===== src/rtl/patdet_pkg.sv =====
// Shared types and defaults for the serial pattern detector.
package patdet_pkg;

  localparam int PATDET_W_DEF     = 6;
  localparam int PATDET_CNT_W_DEF = 8;

  // FILL: collecting a fresh window of bits; HUNT: every valid bit is compared
  typedef enum logic {
    FILL = 1'b0,
    HUNT = 1'b1
  } patdet_state_e;

  // Width of a counter able to hold the value n
  function automatic int patdet_cnt_bits(input int n);
    return (n < 2) ? 1 : $clog2(n + 1);
  endfunction

endpackage


===== src/rtl/patdet_sat_cnt.sv =====
// Saturating up-counter: increments on inc, sticks at all-ones.
module patdet_sat_cnt
  import patdet_pkg::*;
#(
  parameter int CNT_W = PATDET_CNT_W_DEF
) (
  input  logic             clk,
  input  logic             reset,
  input  logic             inc,
  output logic [CNT_W-1:0] cnt
);

  // Count requests, holding at the maximum value instead of wrapping
  always_ff @(posedge clk) begin
    if (reset) begin
      cnt <= '0;
    end else if (inc && (cnt != '1)) begin
      cnt <= cnt + CNT_W'(1);
    end
  end

endmodule


===== src/rtl/pattern_detector.sv =====
// Serial pattern detector with overlapping/non-overlapping match modes and a
// loadable pattern. The match counter is only built when PATDET_CNT_EN is
// defined; otherwise match_cnt is tied to zero.
module pattern_detector
  import patdet_pkg::*;
#(
  parameter int             W       = PATDET_W_DEF,
  parameter int             CNT_W   = PATDET_CNT_W_DEF,
  parameter logic [W-1:0]   PAT_RST = W'(6'b101011)
) (
  input  logic             clk,
  input  logic             reset,
  input  logic             din_valid,
  input  logic             din,
  input  logic             pat_load,
  input  logic [W-1:0]     pat_i,
  input  logic             overlap,
  output logic             found,
  output logic [W-1:0]     s,
  output logic             armed,
  output logic [CNT_W-1:0] match_cnt
);

  localparam int FW = patdet_cnt_bits(W);

  patdet_state_e state, state_n;
  logic [FW-1:0] fill_cnt, fill_n;
  logic [W-1:0]  pattern, pattern_n;
  logic [W-1:0]  s_n;
  logic [W-1:0]  shifted;
  logic          last_fill;
  logic          match;

  assign shifted   = {s[W-2:0], din};
  assign last_fill = (fill_cnt == FW'(W - 1));
  assign armed     = (state == HUNT);

  // State, window, pattern and the registered match pulse
  always_ff @(posedge clk) begin
    if (reset) begin
      state    <= FILL;
      fill_cnt <= '0;
      pattern  <= PAT_RST;
      s        <= '0;
      found    <= 1'b0;
    end else begin
      state    <= state_n;
      fill_cnt <= fill_n;
      pattern  <= pattern_n;
      s        <= s_n;
      found    <= match;
    end
  end

  // Next-state, shift and match decode; pat_load wins over din_valid
  always_comb begin
    state_n   = state;
    fill_n    = fill_cnt;
    pattern_n = pattern;
    s_n       = s;
    match     = 1'b0;
    if (pat_load) begin
      pattern_n = pat_i;
      s_n       = '0;
      fill_n    = '0;
      state_n   = FILL;
    end else if (din_valid) begin
      s_n = shifted;
      unique case (state)
        FILL: begin
          if (last_fill) begin
            // The W-th fill bit completes a window and is compared at once
            match   = (shifted == pattern);
            fill_n  = '0;
            state_n = (match && !overlap) ? FILL : HUNT;
          end else begin
            fill_n = fill_cnt + FW'(1);
          end
        end
        HUNT: begin
          match = (shifted == pattern);
          if (match && !overlap) begin
            fill_n  = '0;
            state_n = FILL;
          end
        end
        default: begin
          state_n = FILL;
          fill_n  = '0;
        end
      endcase
    end
  end

`ifdef PATDET_CNT_EN
  patdet_sat_cnt #(
    .CNT_W(CNT_W)
  ) u_sat_cnt (
    .clk  (clk),
    .reset(reset),
    .inc  (match),
    .cnt  (match_cnt)
  );
`else
  assign match_cnt = {CNT_W{1'b0}};
`endif

endmodule


===== config.mk =====
export PLATFORM = asap7
export DESIGN_NAME = pattern_detector
export DESIGN_NICKNAME = d
export VERILOG_FILES = /design/src/rtl/patdet_pkg.sv /design/src/rtl/patdet_sat_cnt.sv /design/src/rtl/pattern_detector.sv
export SDC_FILE = /design/constraint.sdc
export NUM_CORES = 1
export LEC_CHECK = 0
export BUFFER_PORTS_ARGS = -buffer_cell BUFx2_ASAP7_75t_R
export CORE_ASPECT_RATIO = 1.25
export CORE_MARGIN = 3
export CORE_UTILIZATION = 35
export CORNER = TC
export CTS_CLUSTER_SIZE = 40
export DETAILED_ROUTE_END_ITERATION = 10
export GPL_ROUTABILITY_DRIVEN = 0
export PLACE_DENSITY_LB_ADDON = 0.2
export SYNTH_ARGS = -nofsm -noshare
export SYNTH_HDL_FRONTEND = slang
export SYNTH_HIERARCHICAL = 1
export SYNTH_MINIMUM_KEEP_SIZE = 0
export SYNTH_SLANG_ARGS = --single-unit

===== constraint.sdc =====
# times in ps, capacitances in fF
create_clock -name clk -period 280 [get_ports clk]
set_clock_uncertainty 15 [all_clocks]
set_input_delay 14 -clock clk [delete_from_list [all_inputs] [get_ports clk]]
set_output_delay 14 -clock clk [all_outputs]
set_load 1 [all_outputs]

; Yosys cells after proc, flatten, opt, wreduce, memory -nomap -nowiden
; Index checks and enable logic that the tools add are counted.
; Widths: inputs -> output; s select.
[op_classes]
n_addsub = 1
mul = 0
n_div = 0
magnitude_cmp = 0
eq_ne = 3
shift = 0
n_mux = 8
n_bitwise = 2
n_reduce_logical = 5
[ops]
columns = operator, count
row1 = $eq 6x6->1, 1
row2 = $mux 3, 2
row3 = $pmux 3 s2, 1
row4 = $pmux 1 s2, 2
row5 = $add 3x1->3 const B, 1
row6 = $eq 3x3->1 const B, 1
row7 = $mux 1, 3
row8 = $reduce_or 3->1, 1
row9 = $ne 2x1->1 const B, 1
row10 = $not 1->1, 2
row11 = $reduce_and 2->1, 1
row12 = $reduce_or 2->1, 1
row13 = $logic_and 1x1->1, 1
row14 = $logic_not 1->1, 1
[totals]
regBits = 17
latch_bits = 0
mem_bits_rw = 0
mem_bits_ro = 0
input_bits = 12
out_inout_bits = 16
n_memories = 0

; Longest topological paths before layout
; Gate-level depths: netlist of run 1.
[depth]
ltp_word = 5
ltp_mapped = 5
depth_no_buf = 4

; Least setup slack after synthesis of run 1
; No wires, ideal clock.
[synth_timing]
path_kind = register -> register
from = register s[1]
to = register state, in the netlist armed
setup_time_ps = 7.4
arrival_time_ps = 187.3
required_time_ps = 257.6
setup_slack_ps = 70.2
path_stages_with_launch = 5
period_less_slack_ps = 209.8
cell_sequence = DFFHQNx1 -> XNOR2x1 -> AND4x1 -> AND4x2 -> OAI22x1
[synth_between]
elab_chain_cells = 5
[synth_lines]
columns = element, line_no
row1 = start: declaration, pattern_detector.sv:19  ; output logic [W-1:0] s,
row2 = start signal: assignment, pattern_detector.sv:50  ; s <= s_n;
row3 = $eq 6x6->1 (*), "pattern_detector.sv:73, pattern_detector.sv:81"
row4 = $logic_and 1x1->1 (*), "pattern_detector.sv:75, pattern_detector.sv:82"
row5 = $mux 1 (*), "pattern_detector.sv:75, pattern_detector.sv:82"
row6 = $mux 1, pattern_detector.sv:71  ; if (last_fill) begin
row7 = $pmux 1 s2 (*), pattern_detector.sv:69  ; unique case (state)
row8 = end signal: assignment, pattern_detector.sv:47  ; state <= state_n;
row9 = end: declaration, pattern_detector.sv:26  ; patdet_state_e state, state_n;
; Every way passes the cells marked *; elsewhere a longest branch is shown, timed or not.
; A chain may end at the register's enable or synchronous reset.

; Worst setup path after layout of run 1
; Same ends and word-level chain as after synthesis.

==> summary.txt, run 1 <==
switching fraction of total power -> 0.263
worst hold path depth -> 4
vias -> 929
R2R Path Start -> s[1]$_SDFFE_PP0P_
unrepaired setup endpoints after global routing -> false
Max VDD drop -> 2.05 mV
count of antenna diodes in the layout -> 0
share of power burned in the clock network -> 0.272
half-perimeter wire length after placement -> 233 µm
Pre-antenna DRT Iters -> 2
max-slew violations -> 0
register share of total power -> 0.564
commonest cells after routing, fill and taps aside -> BUFx2 (35), DFFHQNx1 (17), NAND2x1 (15), INVx1 (14), AO21x1 (9)
worst reg2reg setup slack -> 59 ps
wire length of the first global-routing pass -> 436 µm
synthesized-area fraction occupied by xor and xnor cells -> 0.0792
routed wire length -> 276 µm
effective utilization at floorplan -> 0.368
horizontal die dimension -> 11.4 µm
mean post-synth cell area -> 0.123 µm²
Synth Cell Area -> 12.9 µm²
hold violation total from the final report -> 0
H-tree depth -> 1
Max FO, Critical Path -> 4
switching power total -> 0.0359 mW
port bufs -> 19
global-route total usage across every layer -> 0.0235
worst-skew pair later-pin latency -> 45 ps
setup bufs post-CTS -> 0
via count of the first global-routing pass -> 898
worst slew margin relative to its limit -> 0.704
status -> completed
cell row count -> 24
area inside the core boundary -> 35.0 µm²
final hold slack -> 1.84 ps
main combinational cell family by area after synthesis -> simple AND/OR/NAND/NOR gates
Reg clk slew, reported paths -> 30 ps
post-layout worst setup margin -> 58.8 ps
fin nets -> 147
FILL cells -> 205
static leakage -> 12.8 nW
clock net sink count -> 17
area fraction in compound gates after synthesis -> 0.183
synth unique cells -> 20
maximum number of pins on one net before global-route repair -> 18
signed area change from the synthesized netlist to the final layout -> 25.7%
relative contribution of combinational cells to total power -> 0.163
area of the die -> 146 µm²
measured slew at the worst slew-check pin -> 94.6 ps
synthesized-area fraction occupied by adder cells -> 0
Power Dens Cells -> 8450 mW/mm²
Worst Setup Start Kind -> flop
Max Freq -> 4520 MHz
number of top-level pins -> 28
worst endpoint data arrival time -> 247 ps
number of routed nets with antenna violations -> 0
final clock period utilization by the worst path -> 0.790
hold path startpoint -> din
remaining global-route overflow -> 0
number of remaining DRC errors -> 0
Wirelength per Cell -> 1.52 µm
post-detailed-route via-to-cell ratio -> 5.10
count of warnings emitted by yosys -> 32
number of CTS-inserted buffers -> 3
leading cell type in the layout, fill and taps excluded -> BUFx2
cell at the root of the clock tree -> BUFx2
class of the worst hold path -> input port to flop
worst endpoint required time -> 306 ps
Seq/Total Area, Yosys -> 0.385
setup violators final -> 0
Clock Tree Buf Depth -> 2
overall die height -> 12.8 µm
flip-flop and latch count after synthesis -> 17
number of gates resized after cts -> 0
Detailed Route Iter0 Violations -> 12
kind of capture point of the worst setup path -> flop
internal cell power -> 0.101 mW
critical path class -> flop to flop
simple logic cell fraction of the synthesized area -> 0.229
count of mapped cells out of synthesis -> 105
clock tree from TritonCTS -> built
reg2reg path depth -> 4
aggregate negative setup slack -> 0 ps
Min Clock Period, post-route -> 221 ps
sink of the worst hold path -> s[0]$_SDFFE_PP0P_
worst setup timing slack at the placement stage -> 62.9 ps
share of final-layout standard cells stronger than drive strength 1 -> 0.388
max-cap violations -> 0
Worst R2R End -> armed$_SDFFE_PP0P_
==> cells in the mapped netlist <==
cell / n / share of area
DFFHQNx1: 17 / 0.38
NAND2x1: 15 / 0.10
INVx1: 14 / 0.048
BUFx2: 13 / 0.074
AO21x1: 9 / 0.061
OA211x2: 8 / 0.072
OR2x2: 5 / 0.034
OR3x1: 5 / 0.034
XNOR2x1: 4 / 0.054
OAI21x1: 3 / 0.027
NOR2x1: 2 / 0.014
OR4x1: 2 / 0.016
AND4x1: 1 / 0.0079
AND4x2: 1 / 0.0090
NAND3x1: 1 / 0.012
OA22x2: 1 / 0.011
OAI22x1: 1 / 0.011
TIELOx1: 1 / 0.0034
XNOR2x2: 1 / 0.012
XOR2x2: 1 / 0.012
==> registers in the layout (all words and copies together), names as in the netlist <==
name / cells
pattern: 6
found: 1
armed: 1
fill_cnt: 3
s: 6
==> per-stage QoR <==
stage | cells | power, mW | cell area [µm²] | util
2_1_floorplan | 112 | 0.0971 | 13.2 | -
3_3_place_gp | 166 | 0.0998 | 15.0 | 0.430
3_5_place_dp | 166 | 0.0999 | 15.0 | 0.430
4_1_cts | 182 | 0.138 | 16.2 | 0.463
5_1_grt | 182 | 0.141 | 16.2 | 0.463
6_report | 182 | 0.137 | 16.2 | 0.463
==> power groups by stage <==
stage                     Combinational, mW  Sequential (mW)  Clock (mW)
final                                0.0223           0.0772      0.0373
after global routing                 0.0239           0.0774      0.0400
after CTS                            0.0224           0.0773      0.0383
after detailed placement             0.0195           0.0803           0
after global placement               0.0195           0.0803           0
after floorplan                      0.0171           0.0799           0
==> area by class of cell <==
cell class | count | area (µm²) | share of cell area
Sequential cell | 17 | 4.96 | 0.306
Timing Repair Buffer | 31 | 2.26 | 0.140
Tie cell | 8 | 0.350 | 0.0216
Clock buffer | 4 | 0.292 | 0.0180
Tap cell | 48 | 1.40 | 0.0864
Multi-Input combinational cell | 60 | 6.33 | 0.391
Inverter | 14 | 0.612 | 0.0378
==> what timing repair did <==
action	4_1_cts	5_1_grt
endpoints found under the setup margin	0	0
endpoints found under the hold margin	8	0
hold buffers	12	0
==> how the worst max path moves through the flow <==
stage	from	slack (ps)	cells after the start	to
floorplan	s[1]$_SDFFE_PP0P_	70	4	armed$_SDFFE_PP0P_
global placement	s[4]$_SDFFE_PP0P_	65	4	armed$_SDFFE_PP0P_
detailed placement	s[1]$_SDFFE_PP0P_	63	4	armed$_SDFFE_PP0P_
CTS	s[1]$_SDFFE_PP0P_	58	4	armed$_SDFFE_PP0P_
global route	s[1]$_SDFFE_PP0P_	55	4	armed$_SDFFE_PP0P_
finish	s[1]$_SDFFE_PP0P_	59	4	armed$_SDFFE_PP0P_
==> kinds of logic after synthesis <==
kind of cell / Yosys count
and+or+nand+nor: 32
buffers and inverters: 27
xor gates and xnor gates: 6
DFF: 17
AOI/OAI and AO/OA: 22
other: 1
==> worst max-delay path: stages, from the launching register on <==
cell and delay [ps]:
DFFHQNx1 69, XNOR2x1 29, AND4x1 40, AND4x2 49
OAI22x1 16
==> routing by layer <==
layer / track usage / routed length, µm
M7: 0 / 0
M6: 0 / 0
M5: 0.0103 / 16
M4: 0.0224 / 49
M3: 0.0461 / 132
M2: 0.0372 / 78
No activity file was read; power rests on OpenSTA's default activity.
==> inputs of run 2 (changes only) <==
--- a/config.mk
+++ b/config.mk
@@ -5,6 +5,7 @@
 export SDC_FILE = /design/constraint.sdc
 export NUM_CORES = 1
 export LEC_CHECK = 0
+export ABC_AREA = 1
 export BUFFER_PORTS_ARGS = -buffer_cell BUFx2_ASAP7_75t_R
 export CORE_ASPECT_RATIO = 1.25
 export CORE_MARGIN = 3
==> constraint.sdc (replaced) <==
# times in ps, capacitances in fF
create_clock -name clk -period 220 [get_ports clk]
set_clock_uncertainty 15 [all_clocks]
set_input_delay 11 -clock clk [delete_from_list [all_inputs] [get_ports clk]]
set_output_delay 11 -clock clk [all_outputs]
set_load 1 [all_outputs]
==> run 2 against run 1 <==
The run now ends with setup timing unresolved. Sequential cell count unchanged. Combinational power increased by 120%. Routed wire length grew 9.8%. Non-clock buffer count rose by 23. Design area rose by 24%. First-iteration DRC count is 25% lower. Clock-buffer cell count did not move. Fmax decreased by 1.1%. Core utilization increased by 3.1 points. Cell count grew 20%. Global-route usage rose by 0.12 points. Critical path type unchanged. Sequential power rose by 28%. Highest routed layer unchanged.
==> summary.txt, run 2 <==
mean post-synth cell area -> 0.132 µm²
highest-delay cell along the critical path -> DFFHQNx1
synthesized-area fraction occupied by xor and xnor cells -> 0.130
count of warnings emitted by yosys -> 32
Max VDD drop -> 3.34 mV
Reg area -> 4.96 µm²
count leader, synth -> DFFHQNx1
violations in the final reports -> setup timing
post-detailed-route via-to-cell ratio -> 4.77
area of the die -> 157 µm²
half-perimeter wire length after placement -> 261 µm
M3 Routed Length -> 140 µm
setup violators final -> 2
total power -> 0.196 mW
clock tree from TritonCTS -> built
count of antenna diodes in the layout -> 0
main combinational cell family by area after synthesis -> compound AO/OA/AOI/OAI gates
Pre-antenna DRT Iters -> 3
largest registers ranked by flip-flop count -> pattern (6), s (6), fill_cnt (3)
effective utilization at floorplan -> 0.367
horizontal die dimension -> 11.8 µm
simple logic cell fraction of the synthesized area -> 0.160
fin nets -> 180
number of gates resized after cts -> 0
wire length on M4 -> 43 µm
CP max stage delay -> 67 ps
class of the worst hold path -> input port to flop
Async SR Flop Fraction -> 0
Seq/Total Area, Yosys -> 0.333
clock net sink count -> 17
area inside the core boundary -> 40.6 µm²
Max Freq -> 4470 MHz
Synth Cell Area -> 14.9 µm²
Clock Tree Buf Depth -> 2
final clock period utilization by the worst path -> 1.02
max-slew violations -> 0
wire length of the first global-routing pass -> 483 µm
count of mapped cells out of synthesis -> 113
unrepaired setup endpoints after global routing -> true
critical path class -> flop to flop
max-cap violations -> 0
ranking of synthesized cells by instance count -> DFFHQNx1 (17), INVx1 (15), OA21x2 (13), BUFx2 (9)
library cell occupying the most area in the post-synthesis netlist -> DFFHQNx1
global-route total usage across every layer -> 0.0247
signed area change from the synthesized netlist to the final layout -> 34.8%
Detailed Route Iter0 Violations -> 9
commonest cells after routing, fill and taps aside -> BUFx2 (47), DFFHQNx1 (17), INVx1 (15), OA21x2 (13), BUFx3 (11)
FILL cells -> 216
top post-synthesis cells by area -> DFFHQNx1 (33%), OA21x2 (8.9%), XOR2x2 (6.5%), AOI21x1 (6.3%), OAI21x1 (5.5%)
cell at the root of the clock tree -> BUFx2
worst endpoint required time -> 239 ps
remaining global-route overflow -> 0
maximum number of pins on one net before global-route repair -> 14
number of remaining DRC errors -> 0
flip-flop and latch count after synthesis -> 17
delay-heaviest family, CP -> simple AND/OR/NAND/NOR gates
status -> complete, but fails checks
worst-skew pair later-pin latency -> 44 ps
routed wire length -> 303 µm
share of final-layout standard cells stronger than drive strength 1 -> 0.545
number of routed nets with antenna violations -> 0
utilization of the core after routing -> 0.494
synthesized-area fraction occupied by adder cells -> 0
Buffers & Inverters on Critical Path -> 0
cell-by-cell listing of the critical path -> XOR2x2 > NOR2x1 > NAND3x1 > OAI21x1 > AND3x2 > NOR2x2
worst slew margin relative to its limit -> 0.799
Cell Count, Final, Fillers Out -> 219
worst endpoint data arrival time -> 243 ps
number of top-level pins -> 28
vias -> 1044
post-layout worst setup margin -> -3.67 ps
leading cell type in the layout, fill and taps excluded -> BUFx2
measured slew at the worst slew-check pin -> 64.4 ps
Reg clk slew, reported paths -> 30 ps
kind of capture point of the worst setup path -> flop
Min Clock Period, post-route -> 224 ps
Wirelength per Cell -> 1.38 µm
cell row count -> 26
Power Dens Cells -> 9780 mW/mm²
Max FO, Critical Path -> 3
H-tree depth -> 1
Inst Count DP -> 190
synth unique cells -> 22
multi-input gate area in the final layout -> 8.09 µm²
via count of the first global-routing pass -> 1077
number of CTS-inserted buffers -> 3
overall die height -> 13.3 µm
hold violation total from the final report -> 0
most instantiated flip-flop cell in the synthesis netlist -> DFFHQNx1
Worst Setup Start Kind -> flop
area fraction in compound gates after synthesis -> 0.254
port bufs -> 19
share of Yosys cell area claimed by the top area cell type -> 0.333
static leakage -> 17.0 nW
WL M2 -> 99 µm
[run 2: changes by cell type after synthesis, moves of 3 or more]
cell,delta
AOI21x1,+8
OR3x1,-4
XNOR2x1,-3
OR2x2,-5
AO21x1,-5
BUFx2,-4
OAI21x1,+4
XOR2x2,+5
XNOR2x2,+4
OA21x2,+13
OA211x2,-5
NOR2x2,+4
NAND2x1,-7
[run 2: cells by family (layout without fill, tap and decap cells)]
kind of cell / count (synthesis) / count (layout)
XOR/XNOR: 12 / 12
AND/OR/NAND/NOR: 21 / 21
flip-flops: 17 / 17
buffers and inverters: 27 / 74
other: 1 / 8
AO/OA/AOI/OAI: 35 / 35
[run 2: repair_timing]
| item | 4_1_cts | 5_1_grt |
|---|---|---|
| setup buffers | 0 | 1 |
| pin swaps | 5 | 7 |
| hold endpoints to repair | 10 | 7 |
| endpoints found under the setup margin | 2 | 3 |
| hold buffers | 23 | 1 |
[run 2: per-stage QoR]
step	instance area (µm²)	TNS, ps	hold WS (ps)	setup WS [ps]
after floorplan	15.2	0	2.77	1.05
after global placement	17.9	-4.05	21.3	-3.34
after detailed placement	17.9	-8.12	22.0	-5.29
after CTS	19.9	-6.84	0.0439	-6.10
after global routing	20.0	-25.3	1.07	-11.3
final	20.0	-4.01	3.45	-3.67
[run 2: layout make-up]
class,instances,area share
clock buffer,4,0.0145
sequential,17,0.247
multi-input combinational,68,0.404
timing repair buffer,54,0.204
inverter,16,0.0371
tie,8,0.0175
tap,52,0.0756
[run 2: power breakdown]
part | internal, mW | switching [mW]
sequential | 0.0947 | 0.00399
combinational | 0.0281 | 0.0219
clock | 0.0186 | 0.0288
total | 0.141 | 0.0547
[run 2: metal layers]
layer | up-vias | GRT usage | share of wire
M1 | 453 | - | -
M2 | 529 | 0.0433 | 0.33
M3 | 47 | 0.0462 | 0.46
M4 | 15 | 0.0203 | 0.14
M5 | 0 | 0.0122 | 0.066
M6 | 0 | 0 | 0
M7 | - | 0 | 0
[run 2: tightest hold or removal path, delay by kind of cell]
family	cells	cell delay (ps)
buffers and inverters	2	31
AOI/OAI and AO/OA	2	23
and+or+nand+nor	1	14
[run 2: worst paths after layout]
kind	slack, ps	depth (start not counted)	start	to
max	-4	6	s[0]$_SDFFE_PP0P_	fill_cnt[0]$_SDFFE_PP0P_
max reg2reg	-4	6	s[0]$_SDFFE_PP0P_	fill_cnt[0]$_SDFFE_PP0P_
min reg2reg	54	3	fill_cnt[2]$_SDFFE_PP0P_	fill_cnt[2]$_SDFFE_PP0P_
min	3	5	overlap	fill_cnt[1]$_SDFFE_PP0P_
==> inputs of run 3 (changes only) <==
--- a/config.mk
+++ b/config.mk
@@ -5,11 +5,12 @@
 export SDC_FILE = /design/constraint.sdc
 export NUM_CORES = 1
 export LEC_CHECK = 0
-export ABC_AREA = 1
+export ABC_AREA = 0
 export BUFFER_PORTS_ARGS = -buffer_cell BUFx2_ASAP7_75t_R
+export CAP_MARGIN = 0
 export CORE_ASPECT_RATIO = 1.25
 export CORE_MARGIN = 3
-export CORE_UTILIZATION = 35
+export CORE_UTILIZATION = 52
 export CORNER = TC
 export CTS_CLUSTER_SIZE = 40
 export DETAILED_ROUTE_END_ITERATION = 10
==> run 3 against run 2 <==
The flow now finishes without violations. Clock power is 31% higher. Clock-buffer cell count unchanged. Global-route usage increased by 0.24 points. Register-to-register slack better by 7 ps. Sequential share of layout area grew 4.9 points. Critical path depth down 2. Core utilization up 24 points. Fmax rose by 3.4%. Sequential cell count did not move. Critical endpoint is now armed$_SDFFE_PP0P_. Largest cell class unchanged.
==> summary.txt, run 3 (synthesis results as in run 1) <==
Clock Tree Buf Depth -> 2
port bufs -> 19
setup bufs post-CTS -> 0
routed wire length -> 270 µm
worst endpoint data arrival time -> 242 ps
Max FO, Critical Path -> 4
FILL cells -> 121
vias -> 939
setup violators final -> 0
share of final-layout standard cells stronger than drive strength 1 -> 0.423
global-route total usage across every layer -> 0.0271
clock tree from TritonCTS -> built
measured slew at the worst slew-check pin -> 96.6 ps
number of CTS-inserted buffers -> 3
max-cap violations -> 0
status -> completed
half-perimeter wire length after placement -> 230 µm
aggregate negative setup slack -> 0 ps
remaining global-route overflow -> 0
final hold slack -> 0.519 ps
Detailed Route Iter0 Violations -> 20
critical path class -> flop to flop
reg2reg path depth -> 4
Worst Setup Start Kind -> flop
max-slew violations -> 0
Max Freq -> 4620 MHz
Wirelength per Cell -> 1.50 µm
largest registers ranked by flip-flop count -> pattern (6), s (6), fill_cnt (3)
area of the die -> 121 µm²
count of antenna diodes in the layout -> 0
via count of the first global-routing pass -> 914
final clock period utilization by the worst path -> 0.983
M3 GRT Util -> 0.0536
worst hold path depth -> 4
clock net sink count -> 17
H-tree depth -> 1
Pre-antenna DRT Iters -> 2
wire length of the first global-routing pass -> 410 µm
fin nets -> 155
unrepaired setup endpoints after global routing -> false
routing usage on M2 -> 0.0415
Power Dens Cells -> 11400 mW/mm²
maximum number of pins on one net before global-route repair -> 13
Max VDD drop -> 4.33 mV
worst setup timing slack at the placement stage -> 9.83 ps
M4 track demand over resource in global routing -> 0.0256
hold violation total from the final report -> 0
number of top-level pins -> 28
worst-skew pair later-pin latency -> 46 ps
area inside the core boundary -> 22.7 µm²
cell at the root of the clock tree -> BUFx2
class of the worst hold path -> input port to flop
overall die height -> 11.6 µm
number of routed nets with antenna violations -> 0
Reg clk slew, reported paths -> 32 ps
leading cell type in the layout, fill and taps excluded -> BUFx2
static leakage -> 14.3 nW
worst endpoint required time -> 246 ps
signed area change from the synthesized netlist to the final layout -> 29.6%
number of remaining DRC errors -> 0
kind of capture point of the worst setup path -> flop
Min Clock Period, post-route -> 216 ps
cell row count -> 19
post-layout worst setup margin -> 3.74 ps
horizontal die dimension -> 10.5 µm
worst slew margin relative to its limit -> 0.698
global routing's busiest layer -> M3
post-detailed-route via-to-cell ratio -> 5.22
commonest cells after routing, fill and taps aside -> BUFx2 (36), DFFHQNx1 (17), NAND2x1 (15), INVx1 (14), AO21x1 (9)
effective utilization at floorplan -> 0.567
==> run 3: cell count changes in the layout (fill, tap and decap cells not counted), sizes merged, moves of 4 or more <==
| cell | change |
|---|---|
| AO21 | +5 |
| AOI21 | -8 |
| BUF | -15 |
| NAND2 | +7 |
| NOR2 | -5 |
| OA21 | -13 |
| OA211 | +5 |
| OAI21 | -4 |
| OR2 | +5 |
| OR3 | +4 |
| XOR2 | -5 |
==> run 3: power by group <==
group | switching, mW | leakage (nW) | internal (mW)
sequential | 0.00343 | 3.77 | 0.0945
clock | 0.0293 | 0.512 | 0.0331
combinational | 0.0140 | 10.0 | 0.0168
==> run 3: timing repair <==
item                      CTS  global route
hold buffers               14             0
hold endpoints to repair   10             0
gates resized for setup     0             0
==> run 3: layout make-up <==
type	count	area, µm²	area share
clock buffers	4	0.423	0.0253
flip-flops and latches	17	4.96	0.297
tie cells	8	0.350	0.0209
inverters	14	0.612	0.0366
repair buffers	39	2.93	0.175
well taps	38	1.11	0.0663
multi-input cells	60	6.33	0.379
==> run 3: path summary, 6_finish.rpt <==
path	startpoint	to	slack (ps)
hold reg to reg	pattern[0]$_SDFFE_PP1P_	pattern[0]$_SDFFE_PP1P_	55
setup reg to reg	pattern[4]$_SDFFE_PP0P_	armed$_SDFFE_PP0P_	4
hold / removal	din	s[0]$_SDFFE_PP0P_	0.5
setup / recovery	pattern[4]$_SDFFE_PP0P_	armed$_SDFFE_PP0P_	4
==> run 3: per-stage QoR <==
stage	util	std cells	instance area [µm²]	total power, mW
2_1_floorplan	-	112	13.2	0.124
3_3_place_gp	0.672	162	15.3	0.128
3_5_place_dp	0.672	162	15.3	0.128
4_1_cts	0.736	180	16.7	0.191
5_1_grt	0.736	180	16.7	0.196
6_report	0.736	180	16.7	0.191
==> run 3: routing by layer <==
layer	part of all wire	vias up	routed length (µm)
M1	-	393	-
M7	0	-	0
M6	0	0	0
M4	0.15	16	41
M3	0.48	55	129
M5	0.056	0	15
M2	0.31	475	83
==> run 3: critical path: stages, from the launching register on <==
cell and delay (ps):
DFFHQNx1 66, XNOR2x1 27, AND4x1 39, AND4x2 49, OAI22x1 15
